$ cat src/rtl/dmem_pkg.sv
// Shared definitions for the data-memory arbiter.
// Holds the memop encodings, byte-lane base patterns, the registered
// response record and helpers for legality and lane-enable decoding.
package dmem_pkg;

   localparam logic [2:0] MOP_B  = 3'b000;
   localparam logic [2:0] MOP_H  = 3'b001;
   localparam logic [2:0] MOP_W  = 3'b010;
   localparam logic [2:0] MOP_BU = 3'b100;
   localparam logic [2:0] MOP_HU = 3'b101;

   // Lane enables for an access at byte offset 0; shifted by addr[1:0] on use.
   localparam logic [3:0] LANE_B = 4'b0001;
   localparam logic [3:0] LANE_H = 4'b0011;
   localparam logic [3:0] LANE_W = 4'b1111;

   // State carried from the grant cycle into the response cycle.
   typedef struct packed {
      logic       valid;
      logic       id;
      logic       we;
      logic [2:0] memop;
      logic [1:0] addr_lo;
      logic       err;
   } rsp_t;

   // Legal encoding and natural alignment for the access size.
   function automatic logic mop_legal(input logic [2:0] memop, input logic [1:0] addr_lo);
      logic ok;
      case (memop)
         MOP_B, MOP_BU: ok = 1'b1;
         MOP_H, MOP_HU: ok = ~addr_lo[0];
         MOP_W:         ok = (addr_lo == 2'b00);
         default:       ok = 1'b0;
      endcase
      return ok;
   endfunction

   function automatic logic [3:0] mop_lanes(input logic [2:0] memop);
      logic [3:0] lanes;
      case (memop)
         MOP_B, MOP_BU: lanes = LANE_B;
         MOP_H, MOP_HU: lanes = LANE_H;
         MOP_W:         lanes = LANE_W;
         default:       lanes = 4'b0000;
      endcase
      return lanes;
   endfunction

endpackage

$ cat src/rtl/dmem_arbiter_if.sv
// One requester's port on the data-memory arbiter.
//   req/we/addr/wdata/memop : request, held by the master until gnt
//   gnt                     : accept in the current cycle
//   rvalid/rdata/err        : response strobe one cycle after gnt
interface dmem_arbiter_if;
   logic        req;
   logic        we;
   logic [31:0] addr;
   logic [31:0] wdata;
   logic [2:0]  memop;
   logic        gnt;
   logic        rvalid;
   logic [31:0] rdata;
   logic        err;

   modport master (
      output req, we, addr, wdata, memop,
      input  gnt, rvalid, rdata, err
   );

   modport slave (
      input  req, we, addr, wdata, memop,
      output gnt, rvalid, rdata, err
   );
endinterface

$ cat src/rtl/dmem_lane_fmt.sv
// Load-data formatter: picks the addressed byte/halfword out of the memory
// word and sign- or zero-extends it according to memop.
//   memop_i   : memop of the access being answered
//   addr_lo_i : byte offset within the word
//   q_i       : raw memory read word
//   rdata_o   : right-justified, extended load data
module dmem_lane_fmt
   import dmem_pkg::*;
(
   input  logic [2:0]  memop_i,
   input  logic [1:0]  addr_lo_i,
   input  logic [31:0] q_i,
   output logic [31:0] rdata_o
);

   logic [7:0]  byte_v;
   logic [15:0] half_v;

   always_comb begin
      byte_v = 8'(q_i >> {addr_lo_i, 3'b000});
      half_v = addr_lo_i[1] ? q_i[31:16] : q_i[15:0];
      case (memop_i)
         MOP_B:   rdata_o = {{24{byte_v[7]}}, byte_v};
         MOP_BU:  rdata_o = {24'h0, byte_v};
         MOP_H:   rdata_o = {{16{half_v[15]}}, half_v};
         MOP_HU:  rdata_o = {16'h0, half_v};
         MOP_W:   rdata_o = q_i;
         default: rdata_o = '0;
      endcase
   end

endmodule

$ cat src/rtl/dmem_arbiter.sv
// Two-master round-robin arbiter in front of a single-port synchronous data
// memory. One access per cycle; store lanes are aligned here and load data is
// extracted/extended in the response cycle.
//   clk, rst_n  : clock, asynchronous active-low reset
//   m0, m1      : requester ports (m0 = CPU LSU, m1 = loader/debug/DMA)
//   mem_*       : memory macro drive; mem_q is read data one cycle later
// The macro must return freshly written data when the same word is written in
// one cycle and read in the next.
module dmem_arbiter
   import dmem_pkg::*;
#(
   parameter int unsigned ADDR_W = 15,
   parameter logic [31:0] BASE   = 32'h0010_0000
) (
   input  logic              clk,
   input  logic              rst_n,
   dmem_arbiter_if.slave     m0,
   dmem_arbiter_if.slave     m1,
   output logic [ADDR_W-1:0] mem_addr,
   output logic [31:0]       mem_wdata,
   output logic [3:0]        mem_byteena,
   output logic              mem_we,
   input  logic [31:0]       mem_q
);

   // rr_ptr holds the last granted id; on a tie the other master wins.
   logic rr_ptr_q, rr_ptr_d;
   rsp_t rsp_q, rsp_d;

   logic        gnt0, gnt1, any_gnt, sel;
   logic        sel_we;
   logic [31:0] sel_addr, sel_wdata;
   logic [2:0]  sel_mop;
   logic        sel_err;
   logic [31:0] fmt_rdata;

   always_comb begin
      // rst_n gating keeps grants off while the async reset is asserted.
      gnt0    = rst_n & m0.req & (~m1.req | rr_ptr_q);
      gnt1    = rst_n & m1.req & (~m0.req | ~rr_ptr_q);
      any_gnt = gnt0 | gnt1;
      sel     = gnt1;

      sel_we    = sel ? m1.we    : m0.we;
      sel_addr  = sel ? m1.addr  : m0.addr;
      sel_wdata = sel ? m1.wdata : m0.wdata;
      sel_mop   = sel ? m1.memop : m0.memop;

      sel_err = ~mop_legal(sel_mop, sel_addr[1:0]) |
                (sel_addr[31:ADDR_W+2] != BASE[31:ADDR_W+2]);

      mem_addr    = sel_addr[ADDR_W+1:2];
      mem_byteena = mop_lanes(sel_mop) << sel_addr[1:0];
      mem_wdata   = sel_wdata << {sel_addr[1:0], 3'b000};
      mem_we      = any_gnt & sel_we & ~sel_err;

      m0.gnt = gnt0;
      m1.gnt = gnt1;

      rr_ptr_d = any_gnt ? sel : rr_ptr_q;

      rsp_d         = '0;
      rsp_d.valid   = any_gnt;
      rsp_d.id      = sel;
      rsp_d.we      = sel_we;
      rsp_d.memop   = sel_mop;
      rsp_d.addr_lo = sel_addr[1:0];
      rsp_d.err     = sel_err;
   end

   always_ff @(posedge clk or negedge rst_n) begin
      if (!rst_n) begin
         rr_ptr_q <= 1'b1;
         rsp_q    <= '0;
      end else begin
         rr_ptr_q <= rr_ptr_d;
         rsp_q    <= rsp_d;
      end
   end

   dmem_lane_fmt u_lane_fmt (
      .memop_i   (rsp_q.memop),
      .addr_lo_i (rsp_q.addr_lo),
      .q_i       (mem_q),
      .rdata_o   (fmt_rdata)
   );

   // Stores and errored accesses answer with zero data.
   always_comb begin
      m0.rvalid = rsp_q.valid & ~rsp_q.id;
      m1.rvalid = rsp_q.valid & rsp_q.id;
      m0.err    = m0.rvalid & rsp_q.err;
      m1.err    = m1.rvalid & rsp_q.err;
      m0.rdata  = (m0.rvalid & ~rsp_q.we & ~rsp_q.err) ? fmt_rdata : '0;
      m1.rdata  = (m1.rvalid & ~rsp_q.we & ~rsp_q.err) ? fmt_rdata : '0;
   end

endmodule

$ cat src/flat_wrapper.sv
// flat-port wrapper written by rule: the top's interface ports become plain ports
module dmem_arbiter_flat import dmem_pkg::*;
#(
   parameter int unsigned ADDR_W = 15,
   parameter logic [31:0] BASE   = 32'h0010_0000
)
  (clk, rst_n, mem_addr, mem_wdata, mem_byteena, mem_we, mem_q, m0_req, m0_we, m0_addr, m0_wdata, m0_memop, m0_gnt, m0_rvalid, m0_rdata, m0_err, m1_req, m1_we, m1_addr, m1_wdata, m1_memop, m1_gnt, m1_rvalid, m1_rdata, m1_err);
  dmem_arbiter_if m0_i ();
  dmem_arbiter_if m1_i ();
  input  logic clk;
  input  logic rst_n;
  output logic [ADDR_W-1:0] mem_addr;
  output logic [31:0] mem_wdata;
  output logic [3:0] mem_byteena;
  output logic mem_we;
  input  logic [31:0] mem_q;
  input wire logic [$bits(m0_i.req)-1:0] m0_req;
  input wire logic [$bits(m0_i.we)-1:0] m0_we;
  input wire logic [$bits(m0_i.addr)-1:0] m0_addr;
  input wire logic [$bits(m0_i.wdata)-1:0] m0_wdata;
  input wire logic [$bits(m0_i.memop)-1:0] m0_memop;
  output wire logic [$bits(m0_i.gnt)-1:0] m0_gnt;
  output wire logic [$bits(m0_i.rvalid)-1:0] m0_rvalid;
  output wire logic [$bits(m0_i.rdata)-1:0] m0_rdata;
  output wire logic [$bits(m0_i.err)-1:0] m0_err;
  input wire logic [$bits(m1_i.req)-1:0] m1_req;
  input wire logic [$bits(m1_i.we)-1:0] m1_we;
  input wire logic [$bits(m1_i.addr)-1:0] m1_addr;
  input wire logic [$bits(m1_i.wdata)-1:0] m1_wdata;
  input wire logic [$bits(m1_i.memop)-1:0] m1_memop;
  output wire logic [$bits(m1_i.gnt)-1:0] m1_gnt;
  output wire logic [$bits(m1_i.rvalid)-1:0] m1_rvalid;
  output wire logic [$bits(m1_i.rdata)-1:0] m1_rdata;
  output wire logic [$bits(m1_i.err)-1:0] m1_err;
  assign m0_i.req = m0_req;
  assign m0_i.we = m0_we;
  assign m0_i.addr = m0_addr;
  assign m0_i.wdata = m0_wdata;
  assign m0_i.memop = m0_memop;
  assign m0_gnt = m0_i.gnt;
  assign m0_rvalid = m0_i.rvalid;
  assign m0_rdata = m0_i.rdata;
  assign m0_err = m0_i.err;
  assign m1_i.req = m1_req;
  assign m1_i.we = m1_we;
  assign m1_i.addr = m1_addr;
  assign m1_i.wdata = m1_wdata;
  assign m1_i.memop = m1_memop;
  assign m1_gnt = m1_i.gnt;
  assign m1_rvalid = m1_i.rvalid;
  assign m1_rdata = m1_i.rdata;
  assign m1_err = m1_i.err;
  dmem_arbiter #(.ADDR_W(ADDR_W), .BASE(BASE)) u_core (.clk(clk), .rst_n(rst_n), .m0(m0_i), .m1(m1_i), .mem_addr(mem_addr), .mem_wdata(mem_wdata), .mem_byteena(mem_byteena), .mem_we(mem_we), .mem_q(mem_q));
endmodule
$ cat config.mk
export PLATFORM = ihp-sg13g2
export DESIGN_NAME = dmem_arbiter_flat
export DESIGN_NICKNAME = d
export VERILOG_FILES = /design/src/rtl/dmem_pkg.sv /design/src/rtl/dmem_arbiter_if.sv /design/src/rtl/dmem_lane_fmt.sv /design/src/rtl/dmem_arbiter.sv /design/src/flat_wrapper.sv
export SDC_FILE = /design/constraint.sdc
export NUM_CORES = 1
export LEC_CHECK = 0
export BUFFER_PORTS_ARGS = -buffer_cell sg13g2_buf_2
export CELL_PAD_IN_SITES_DETAIL_PLACEMENT = 1
export CELL_PAD_IN_SITES_GLOBAL_PLACEMENT = 2
export CORE_MARGIN = 20
export CORE_UTILIZATION = 21
export CTS_BUF_LIST = sg13g2_buf_16
export CTS_CLUSTER_SIZE = 8
export DETAILED_ROUTE_END_ITERATION = 6
export HOLD_SLACK_MARGIN = 0.08
export PLACE_DENSITY_LB_ADDON = 0.1
export SLEW_MARGIN = 40
export SYNTH_ARGS = -nofsm -noshare
export SYNTH_HDL_FRONTEND = slang
export SYNTH_SLANG_ARGS = --single-unit
$ cat constraint.sdc
create_clock -name clk -period 1.3 [get_ports clk]
set_input_delay 0.195 -clock clk [delete_from_list [all_inputs] [get_ports clk]]
set_output_delay 0.195 -clock clk [all_outputs]
set_load 0.01 [all_outputs]
==> impl_metrics.yaml <==
outcome:
  status: "finished with violations"
  violations: "setup timing"
timing:
  rsz0062_at_grt: "true"
  finClkSkew_ns: 0.0007360
  post-route-min-period_ns: 1.402
  hold_viol: 0
  fin_crit_sh_pct: 107.8
  holdWs_ns: 0.2791
  drv_fanout: 0
  max_slew_margin_pct: 91.91
  worst_pin_slew_ns: 0.2028
  setup_viol: 71
  finalMaxSlewViolations: 0
  final.setup.tns_ns: -4.804
  fin_ws_ns: -0.1020
  max_freq_mhz: 713.3
grt:
  grt_max_degree: 9
  gr-total-overflow: 0
  grt_usage_pct: 8.311
  grt_first_pass_wirelength_mm: 36.68
  grt_pass1_vias: 4531
  grt_antenna_before_repair: 0
power:
  p_comb_share_pct: 56.2
  clkPwrFrac_pct: 21.1
  p_sw_mw: 0.5919
  p_int_mw: 1.413
  switching_share_pct: 29.51
  leakagePower_nw: 983.0
  ir_worst_vdd_mv: 1.888
  p_per_area_nw_per_um2: 224.8
  p_seq_share_pct: 22.8
  p_total_mw: 2.006
clocking:
  cts_tree: "built"
  ctsHtreeMaxLevel: 1
  clock_sinks: 10
  insertion_delay_ns: 0.12
  clock_path_buffers: 2
  path_clk_slew_ns: 0.02
  cts-root-buf: "buf_16"
  cts_buffers: 3
  cts_hold_buf: 0
die:
  die_h_um: 200.1
  dieArea_um2: 40040
  start_util_pct: 21.73
  ios: 294
  rows: 41
  taps: 0
  die_w_um: 200.1
  core_um2: 24770
synth:
  synth_top_cells_by_area: "mux2_1 (27%), a21o_1 (9.4%), dfrbpq_1 (9.1%)"
  synth_area_leader_cell: "mux2_1"
  synthMuxAreaShare_pct: 28.01
  synthSimpleGateAreaFrac_pct: 27.84
  seq_area_frac_synth_pct: 9.100
  synth_nets: 609
  synth_comb_area_leader: "multiplexers"
  synth_compound_area_share_pct: 21.81
  ys_ff_latch: 10
  synth_ff_type: "dfrbpq_1"
  yosysTopAreaCellShare_pct: 27.30
  synthXorXnorAreaFrac_pct: 0
  synthCells: 437
  synth.distinct_cells: 30
  synth.top_cells.by_count: "mux2_1 (81), nor2_1 (63), a21o_1 (40)"
  yosysMostFrequentCell: "mux2_1"
  syn_area_um2: 5383
  synth_warnings: 1
  syn_area_per_cell_um2: 12.32
worst_setup_path:
  rr_startpoint: "u_core.rr_ptr_q"
  critPathLaunch: "u_core.rsp_q[4]"
  start_kind: "flop"
  path_cells: "buf_1, nor3_2, a221oi_1, buf_2, nor3_2, buf_8, a21o_1, buf_2"
  slowest_stage: "dfrbpq_2"
  cp.arrival_ns: 1.21
  crit_fanout: 8
  r2r_cells: 8
  r2r_end: "u_core.rsp_q[4]"
  worst-r2r-setup-slack_ns: 0.19
  cp-end-kind: "primary output"
  endpoint: "m1_rdata[18]"
  crit_type: "flop to primary output"
  cp_slowest_stage_delay_ns: 0.21
  required_ns: 1.11
route:
  via_per_inst: 5.427
  drc_errors: 0
  dr_total_vias: 4168
  antenna_left: 0
  first_pass_iters: 4
  wirelength_mm: 26.47
  drt-wirelength-per-cell_um: 34.47
  drt-initial-drc-count: 171
placed_design:
  dp_hpwl_mm: 23.87
  gp_congestion: 0.5971
  dp.cells: 757
  numPortBuffers: 293
final_layout:
  diodes: 0
  layout.cells.non_filler: 768
  fillers: 1938
  fin_nets: 942
  layout-drive-gt1-share_pct: 50.00
  area_delta_synth_final_pct: 65.76
min_path:
  holdPathStages: 2
  min_path_type: "input port to flop"
run:
  cap_violations: 0
-- per-layer routing --
metal,GRT usage [%],up-vias,wire length [um]
Metal1,-,2192,-
Metal2,22.99,1927,15770
Metal3,11.48,49,10340
Metal4,0.1005,0,365
Metal5,0,-,0
-- through the flow --
| stage | worst slack (ns) | util [%] | cell area (um^2) |
|---|---|---|---|
| 2_1_floorplan | 0.06470 | - | 5383 |
| 3_3_place_gp | -0.1391 | 33.32 | 8254 |
| 3_5_place_dp | -0.1464 | 33.32 | 8254 |
| 4_1_cts | -0.1331 | 34.79 | 8618 |
| 5_1_grt | -0.1658 | 36.02 | 8923 |
| 6_report | -0.1020 | 36.02 | 8923 |
-- kinds of logic after synthesis --
kind of cell / after synthesis
flip-flops: 10
multiplexers: 82
AO/OA/AOI/OAI: 103
buffers and inverters: 66
AND/OR/NAND/NOR: 176
-- layout by cell type (no fill, tap or decap), types with 3 or more instances in the layout --
cell type | netlist | layout
nor3_1 | 12 | 4
nor2_2 | 2 | 5
nand2_1 | 26 | 24
nor2_1 | 63 | 60
a21oi_1 | 23 | 23
and2_2 | 1 | 3
a21o_1 | 40 | 40
buf_2 | 13 | 309
o21ai_1 | 22 | 22
a221oi_1 | 17 | 17
nor4_2 | 1 | 3
buf_1 | 28 | 39
nand2b_1 | 6 | 4
buf_8 | 9 | 31
nor4_1 | 6 | 4
mux2_1 | 81 | 80
buf_16 | 1 | 4
nor3_2 | 3 | 11
and2_1 | 22 | 20
dfrbpq_1 | 10 | 5
inv_1 | 8 | 8
nor2b_1 | 30 | 28
buf_4 | 5 | 4
dfrbpq_2 | 0 | 5
-- power groups by stage --
stage               combinational (mW)  sequential (mW)  clock, mW
floorplan                        0.550            0.446          0
global placement                  1.01            0.450          0
detailed placement                1.03            0.450          0
CTS                               1.08            0.454      0.427
global route                      1.22            0.458      0.440
finish                            1.13            0.456      0.422
-- worst max-delay path: cells and delay by family, from the launching register on --
| family | cells | cell delay, ns |
|---|---|---|
| compound gates | 2 | 0.18 |
| flops | 1 | 0.21 |
| simple gates | 2 | 0.26 |
| buf+inv | 4 | 0.43 |
-- worst min-delay path by stage --
stage | start | to | slack (ns)
2_1_floorplan | u_core.rr_ptr_q | u_core.rr_ptr_q | 0.28
3_3_place_gp | u_core.rr_ptr_q | u_core.rr_ptr_q | 0.36
3_5_place_dp | u_core.rr_ptr_q | u_core.rr_ptr_q | 0.38
4_1_cts | m1_memop[2] | u_core.rsp_q[5] | 0.28
5_1_grt | m1_memop[2] | u_core.rsp_q[5] | 0.28
6_report | m1_memop[2] | u_core.rsp_q[5] | 0.28
-- area by class of cell --
| class | count | area, um^2 | share of cell area, % |
|---|---|---|---|
| Clock buffer | 3 | 136.1 | 1.525 |
| Inverter | 10 | 65.32 | 0.7320 |
| Multi-Input combinational cell | 361 | 4302 | 48.21 |
| Sequential cell | 10 | 499.0 | 5.592 |
| Timing Repair Buffer | 384 | 3921 | 43.94 |
-- registers in the layout, indices dropped and copies added, names as in the netlist --
signal,cells
u_core.rsp_q,9
u_core.rr_ptr_q,1
-- what timing repair did --
item / in CTS / in global routing
setup buffers: 5 / 5
pin swaps: 24 / 9
endpoints found under the setup margin: 109 / 115
gates resized for setup: 37 / 38
Power figures use the tool's default switching activity.
